## config.mk

```make
export PLATFORM = asap7
export DESIGN_NAME = hazard_ctrl_flat
export DESIGN_NICKNAME = d
export VERILOG_FILES = /design/src/rtl/hazard_ctrl_if.sv /design/src/rtl/hazard_ctrl.sv /design/src/flat_wrapper.sv
export SDC_FILE = /design/constraint.sdc
export NUM_CORES = 1
export LEC_CHECK = 0
export ABC_AREA = 1
export BUFFER_PORTS_ARGS = -buffer_cell BUFx2_ASAP7_75t_R
export CAP_MARGIN = 20
export CORE_MARGIN = 0.75
export CORE_UTILIZATION = 45
export CORNER = WC
export DETAILED_ROUTE_END_ITERATION = 8
export PLACE_DENSITY = 0.76
export SYNTH_ARGS = -nofsm -noshare
export SYNTH_HDL_FRONTEND = slang
export SYNTH_SLANG_ARGS = --single-unit
```

## constraint.sdc

```tcl
# times in ps, capacitances in fF
create_clock -name clk -period 430 [get_ports clk]
set_clock_uncertainty 10 [all_clocks]
set_input_delay 21.5 -clock clk [delete_from_list [all_inputs] [get_ports clk]]
set_output_delay 21.5 -clock clk [all_outputs]
set_load 2 [all_outputs]
```

## src/rtl/hazard_ctrl_if.sv

```systemverilog
// Pipeline-side view of the hazard controller: decode/execute hazard inputs
// and the PC / IF-ID / ID-EX sequencing controls returned to the datapath.
interface hazard_ctrl_if #(
    parameter int unsigned CNT_W = 32
);
    logic [4:0]       id_rs;
    logic [4:0]       id_rt;
    logic             id_uses_rt;
    logic             id_mdu_start;
    logic             id_mfhilo;
    logic             idex_memread;
    logic [4:0]       idex_rt;
    logic             ex_branch_taken;
    logic             pc_en;
    logic             ifid_en;
    logic             ifid_flush;
    logic             idex_bubble;
    logic             mdu_busy;
    logic [CNT_W-1:0] stall_cycles;

    modport master (
        output id_rs, id_rt, id_uses_rt, id_mdu_start, id_mfhilo,
               idex_memread, idex_rt, ex_branch_taken,
        input  pc_en, ifid_en, ifid_flush, idex_bubble, mdu_busy, stall_cycles
    );

    modport slave (
        input  id_rs, id_rt, id_uses_rt, id_mdu_start, id_mfhilo,
               idex_memread, idex_rt, ex_branch_taken,
        output pc_en, ifid_en, ifid_flush, idex_bubble, mdu_busy, stall_cycles
    );
endinterface

```

## src/rtl/hazard_ctrl.sv

```systemverilog
// Hazard controller for the 5-stage core: load-use and MDU stalls, EX-resolved
// branch squash, MDU latency tracking and a saturating stall-cycle counter.
module hazard_ctrl #(
    parameter int unsigned MDU_LAT = 32,
    parameter int unsigned CNT_W   = 32
) (
    input  logic          clk,
    input  logic          rst,
    hazard_ctrl_if.slave  bus
);
    localparam int unsigned MDU_CNT_W = 8;

    logic [MDU_CNT_W-1:0] mdu_cnt;
    logic [CNT_W-1:0]     stall_q;
    logic                 lu_haz;
    logic                 mdu_haz;
    logic                 mdu_issue;

    // Hazard detection against the load in EX and the in-flight MDU op
    always_comb begin
        lu_haz  = bus.idex_memread
                & (bus.idex_rt != 5'd0)
                & ((bus.idex_rt == bus.id_rs)
                   | (bus.id_uses_rt & (bus.idex_rt == bus.id_rt)));
        mdu_haz = (mdu_cnt != '0) & (bus.id_mfhilo | bus.id_mdu_start);
    end

    // Pipeline controls; a taken branch squashes ID so its hazards are moot
    always_comb begin
        bus.pc_en       = 1'b1;
        bus.ifid_en     = 1'b1;
        bus.ifid_flush  = 1'b0;
        bus.idex_bubble = 1'b0;
        mdu_issue       = 1'b0;
        if (bus.ex_branch_taken) begin
            bus.ifid_flush  = 1'b1;
            bus.idex_bubble = 1'b1;
        end else if (mdu_haz || lu_haz) begin
            bus.pc_en       = 1'b0;
            bus.ifid_en     = 1'b0;
            bus.idex_bubble = 1'b1;
        end else begin
            mdu_issue = bus.id_mdu_start;
        end
    end

    always_ff @(posedge clk) begin
        if (rst) begin
            mdu_cnt <= '0;
            stall_q <= '0;
        end else begin
            if (mdu_issue) begin
                mdu_cnt <= MDU_CNT_W'(MDU_LAT);
            end else if (mdu_cnt != '0) begin
                mdu_cnt <= mdu_cnt - MDU_CNT_W'(1);
            end
            if (!bus.pc_en && (stall_q != '1)) begin
                stall_q <= stall_q + CNT_W'(1);
            end
        end
    end

    assign bus.mdu_busy     = (mdu_cnt != '0);
    assign bus.stall_cycles = stall_q;

endmodule

```

## src/flat_wrapper.sv

```systemverilog
// flat-port wrapper written by rule: the top's interface ports become plain ports
module hazard_ctrl_flat 
#(
    parameter int unsigned MDU_LAT = 32,
    parameter int unsigned CNT_W   = 32
)
  (clk, rst, bus_id_rs, bus_id_rt, bus_id_uses_rt, bus_id_mdu_start, bus_id_mfhilo, bus_idex_memread, bus_idex_rt, bus_ex_branch_taken, bus_pc_en, bus_ifid_en, bus_ifid_flush, bus_idex_bubble, bus_mdu_busy, bus_stall_cycles);
  hazard_ctrl_if #(.CNT_W(CNT_W)) bus_i ();
  input  logic clk;
  input  logic rst;
  input wire logic [$bits(bus_i.id_rs)-1:0] bus_id_rs;
  input wire logic [$bits(bus_i.id_rt)-1:0] bus_id_rt;
  input wire logic [$bits(bus_i.id_uses_rt)-1:0] bus_id_uses_rt;
  input wire logic [$bits(bus_i.id_mdu_start)-1:0] bus_id_mdu_start;
  input wire logic [$bits(bus_i.id_mfhilo)-1:0] bus_id_mfhilo;
  input wire logic [$bits(bus_i.idex_memread)-1:0] bus_idex_memread;
  input wire logic [$bits(bus_i.idex_rt)-1:0] bus_idex_rt;
  input wire logic [$bits(bus_i.ex_branch_taken)-1:0] bus_ex_branch_taken;
  output wire logic [$bits(bus_i.pc_en)-1:0] bus_pc_en;
  output wire logic [$bits(bus_i.ifid_en)-1:0] bus_ifid_en;
  output wire logic [$bits(bus_i.ifid_flush)-1:0] bus_ifid_flush;
  output wire logic [$bits(bus_i.idex_bubble)-1:0] bus_idex_bubble;
  output wire logic [$bits(bus_i.mdu_busy)-1:0] bus_mdu_busy;
  output wire logic [$bits(bus_i.stall_cycles)-1:0] bus_stall_cycles;
  assign bus_i.id_rs = bus_id_rs;
  assign bus_i.id_rt = bus_id_rt;
  assign bus_i.id_uses_rt = bus_id_uses_rt;
  assign bus_i.id_mdu_start = bus_id_mdu_start;
  assign bus_i.id_mfhilo = bus_id_mfhilo;
  assign bus_i.idex_memread = bus_idex_memread;
  assign bus_i.idex_rt = bus_idex_rt;
  assign bus_i.ex_branch_taken = bus_ex_branch_taken;
  assign bus_pc_en = bus_i.pc_en;
  assign bus_ifid_en = bus_i.ifid_en;
  assign bus_ifid_flush = bus_i.ifid_flush;
  assign bus_idex_bubble = bus_i.idex_bubble;
  assign bus_mdu_busy = bus_i.mdu_busy;
  assign bus_stall_cycles = bus_i.stall_cycles;
  hazard_ctrl #(.MDU_LAT(MDU_LAT), .CNT_W(CNT_W)) u_core (.clk(clk), .rst(rst), .bus(bus_i));
endmodule
```

# Word level (Yosys, flattened, before mapping)
# Index checks and enable logic that the tools add are counted.
[word_totals] inputBits=22 regBits=40
[classes] bitwise=6 addsub=2 eq_ne=3 muxes=9 reduce_logical=7
[ops] operator="32-bit by 1-bit adder with 32-bit output, second input constant" count=1
[ops] operator="32-bit != test, second input constant" count=1
[ops] operator="6-bit 2-to-1 mux" count=2
[ops] operator="5-bit equality test" count=2
[ops] operator="8-bit nonzero test" count=1
[ops] operator="8-bit by 1-bit subtractor with 8-bit output, second input constant" count=1
[ops] operator="1-bit 2-to-1 mux" count=7
[ops] operator="5-bit nonzero test" count=1
[ops] operator="1-bit AND" count=4
[ops] operator="1-bit bitwise OR" count=2
[ops] operator="2-bit nonzero test" count=1
[ops] operator="2-bit OR reduction" count=1
[ops] operator="1-bit logical AND" count=1
[ops] operator="1-bit zero test" count=1
[ops] operator="1-bit logical OR" count=1

# Longest topological paths before layout
[depth] depth_word=9 ltp_mapped=10 mapped_depth_nobuf=10

# Least setup slack after synthesis
# OpenSTA, ideal clock, no wires.
[synth_timing] path_kind="register to register" from="reg u_core.stall_q[1], in the netlist u_core.bus.stall_cycles[1]" to="reg u_core.stall_q[17], in the netlist u_core.bus.stall_cycles[17]" n_path_buf=1 required_time_ps=390.1 slack_ps=-22.9 setup_time_ps=29.9 t_arrival_ps=413.0 path_stages_with_launch=10 path_cell_list="DFFHQNx1 -> NOR3x2 -> NAND2x2 -> NOR2x2 -> NAND3x2 -> NOR3x2 -> NOR2x2 -> BUFx6f -> OAI21x1 -> AOI21x1"
[synth_between] elab_chain_len=2 word_cells_on_any_way=3 cone_classes="1 x add/sub; 1 x eq/ne; 1 x reduce/logical"
[synth_lines] element="from (decl)" line_no="hazard_ctrl.sv:14" source="logic [CNT_W-1:0] stall_q;"
[synth_lines] element="from (signal assigned)" line_no="hazard_ctrl.sv:58" source="stall_q <= stall_q + CNT_W'(1);"
[synth_lines] element="parallel branches: the longest is 2 deep, another holds 32-bit by 1-bit adder with 32-bit output"
# Parallel ways; which one is timed is not known.
# A chain may end at the register's enable or synchronous reset.

# Final worst setup path
[layout_timing] from="reg u_core.mdu_cnt[0]" to="out bus_idex_bubble"
[layout_between] elab_chain_len=5
[layout_lines] element="from (decl)" line_no="hazard_ctrl.sv:13" source="logic [MDU_CNT_W-1:0] mdu_cnt;"
[layout_lines] element="from (signal assigned)" line_no="hazard_ctrl.sv:53" source="mdu_cnt <= MDU_CNT_W'(MDU_LAT);"
[layout_lines] element="from (signal assigned)" line_no="hazard_ctrl.sv:55" source="mdu_cnt <= mdu_cnt - MDU_CNT_W'(1);"
[layout_lines] element="8-bit nonzero test" line_no="hazard_ctrl.sv:25" source="mdu_haz = (mdu_cnt != '0) & (bus.id_mfhilo | bus.id_mdu_start);"
[layout_lines] element="1-bit AND" line_no="hazard_ctrl.sv:25"
[layout_lines] element="1-bit logical OR" line_no="hazard_ctrl.sv:38" source="end else if (mdu_haz || lu_haz) begin"
[layout_lines] element="1-bit 2-to-1 mux" line_no="hazard_ctrl.sv:38"
[layout_lines] element="1-bit 2-to-1 mux" line_no="hazard_ctrl.sv:35" source="if (bus.ex_branch_taken) begin"
[layout_lines] element="to (decl)" line_no="flat_wrapper.sv:22" source="output wire logic [$bits(bus_i.idex_bubble)-1:0] bus_idex_bubble;"
# Every way passes these cells.

==> impl_results.md <==
* Status: complete, but fails checks
* Violated checks: negative setup slack
* Final non-filler cell total at 536
* Layout cell share with drive strength beyond 1 at 48.5%
* Detailed Route WL at 847 um
* Critical path launch point type: register
* Power Total at 0.000296 W
* Routed vias at 3216
* Initial core utilization at 45.9%
* Finish-stage setup viols at 43
* Mean Syn Cell Area at 0.127 sq um
* Flop2flop setup slack at -45 ps
* Synth Instances at 347
* CTS Sinks at 40
* Input/output buffers at 58
* GRT Overall Usage at 8.62%
* Synthesized area at 44.1 sq um
* Post-synthesis net count at 369
* CTS Buffer Depth at 2
* Pin count of the biggest net entering global routing at 20
* Tmin final at 487 ps
* Synth-to-layout area growth at 29.2%
* Skew-Pair Late Insertion Delay at 83 ps
* Worst hold slack at 17.8 ps
* Yosys reg bits at 40
* CTS tree: done
* Io pins at 59
* P_leak at 742 nW
* Clock transition at the registers of the reported paths at 58 ps
* Period utilisation layout at 113%
* Post-synth top area share at 26.5%
* PnR worst setup slack at -56.8 ps
* Slew HR at 40.3%
* H-tree depth at 2
* WL/cell at 1.58 um
* Antenna Cells at 0
* Kind of critical path: register to output port
* Num CTS Buffers at 5
* Top cells by area, synth: DFFHQNx1, XOR2x2, OAI21x1, AOI21x1, NOR2x1
* RSZ-0062 raised after global routing: yes
* Final hold viol count at 0
* Final ANT Viol Nets at 0
* Die Y-Extent at 11.4 um
* Hpwl dp at 636 um
* Number of global-route vias before repair at 3203
* Netlist cell types at 26
* Routability cong. at 0.537
* Pre-Repair DR Iteration Count at 3
* Max VDD drop at 0.00192 V
* Max-Cap Viols at 0
* Clock root buffer: BUFx2
* Total global routing overflow at 0
* Worst Setup End Kind: output port
* Initial DRC Count at 40
* TNS Setup at -1567 ps
* Die Wd at 11.4 um
* Die Area at 130 sq um
* Worst hold-check path type: input pin to register
* Slew @ Worst Pin at 191 ps
* Via-to-Cell Ratio at 6.00
* Seq/Total Area, Yosys at 26.5%
* Ys Warns at 1
* Dpl cells at 511
* Core box area at 96.1 sq um
* Yosys top cell by area: DFFHQNx1
* DRC violations left at 0
* Pins Over Slew Limit at 0
* Required @ worst endpoint at 399 ps
* Worst-path maximum fanout at 2
* CP arrival at 455 ps
* Fmax at 2.05 GHz
* PwrDens at 5200 nW/um^2
* Final #Nets at 485
* Num rows at 36
* First-pass GRT wire length at 1410 um
==> Yosys cell counts <==
cell type / count
OR2x2: 1
NOR3x2: 2
NAND3x2: 1
NOR3x1: 7
AND2x2: 13
OR4x1: 2
DFFHQNx1: 40
BUFx2: 7
NOR2x1: 41
BUFx6f: 6
BUFx12f: 1
INVx2: 4
AO21x1: 4
NAND2x2: 3
INVx1: 41
NAND3x1: 12
AND3x1: 9
OR3x1: 2
NOR2x2: 2
XNOR2x2: 2
AOI21x1: 34
OA21x2: 7
NAND2x1: 35
OAI21x1: 36
AND4x1: 2
XOR2x2: 33
==> kinds of logic (layout without fill, tap and decap cells) <==
kind of cell | after synthesis | count (layout) | share of synthesized area [%]
and+or+nand+nor | 132 | 132 | 31.5
DFF | 40 | 40 | 26.5
AOI/OAI and AO/OA | 81 | 81 | 20.9
buffers and inverters | 59 | 176 | 8.34
xor gates and xnor gates | 35 | 35 | 12.7
==> repair_timing <==
| item | in CTS | in global routing |
|---|---|---|
| endpoints found under the setup margin | 35 | 44 |
| setup buffers | 8 | 2 |
| pin swaps | 21 | 14 |
| hold buffers | 4 | 0 |
| cloned | 3 | 0 |
| hold endpoints to repair | 10 | 0 |
| resized for setup | 57 | 5 |
==> state kept, by name, indices dropped and copies added (netlist names) <==
signal and cells:
u_core.bus.stall_cycles 32, u_core.mdu_cnt 8
==> cell type report <==
cell class	instances	area [sq um]
inverter	45	2.08
timing repair buffer	123	10.2
clock inverter	1	0.0729
tap	72	2.10
multi-input combinational	248	30.2
fill	509	39.1
clock buffer	7	0.598
sequential	40	11.7
==> per-layer routing <==
| metal | vias up | wire length [um] | share of wire (%) | global-route usage (%) |
|---|---|---|---|---|
| M7 | - | 0 | 0 | 0 |
| M3 | 141 | 440 | 52 | 18.9 |
| M2 | 1723 | 312 | 37 | 18.3 |
| M6 | 0 | 0 | 0 | 0 |
| M1 | 1332 | - | - | - |
| M5 | 0 | 18 | 2.1 | 1.86 |
| M4 | 20 | 75 | 8.9 | 2.33 |
==> worst paths after layout <==
path / from / end / cells past startpoint
worst max-delay path: u_core.mdu_cnt[0] / bus_idex_bubble / 10
worst min-delay path: rst / u_core.bus.stall_cycles[19] / 4
worst max register to register: u_core.mdu_cnt[0] / u_core.bus.stall_cycles[4] / 11
worst min register to register: u_core.bus.stall_cycles[27] / u_core.bus.stall_cycles[27] / 3
==> metrics by stage <==
stage | setup slack, ps | utilization, % | cell area, sq um
detailed placement | -14.0 | 55.0 | 52.8
global route | -84.2 | 59.3 | 56.9
CTS | -56.8 | 59.0 | 56.7
finish | -56.8 | 59.3 | 56.9
floorplan | -22.6 | - | 44.6
global placement | -7.58 | 55.0 | 52.8
==> placed cells by master, fill, tap and decap left out, types with 12 or more instances in the layout <==
master / instances
XOR2x2: 33
NOR2x1: 40
NAND3x1: 12
OAI21x1: 36
DFFHQNx1: 40
BUFx2: 107
NAND2x2: 27
INVx1: 40
AOI21x1: 34
AND2x2: 13
==> worst max-delay path: stages (launching register included) <==
cell and delay (ps):
DFFHQNx1 95, NAND2x1 34, NOR2x1 30, NAND3x1 30, NOR2x1 29, AOI21x1 28, BUFx3 37, NOR2x2 16
NAND2x2 21, BUFx3 29, BUFx6f 24
==> where the power goes <==
part           switching, W  leakage, nW  internal (W)
combinational     0.0000768          630     0.0000714
sequential       0.00000444          102     0.0000962
clock             0.0000297         9.55     0.0000167
No activity file was read; power rests on OpenSTA's default activity.
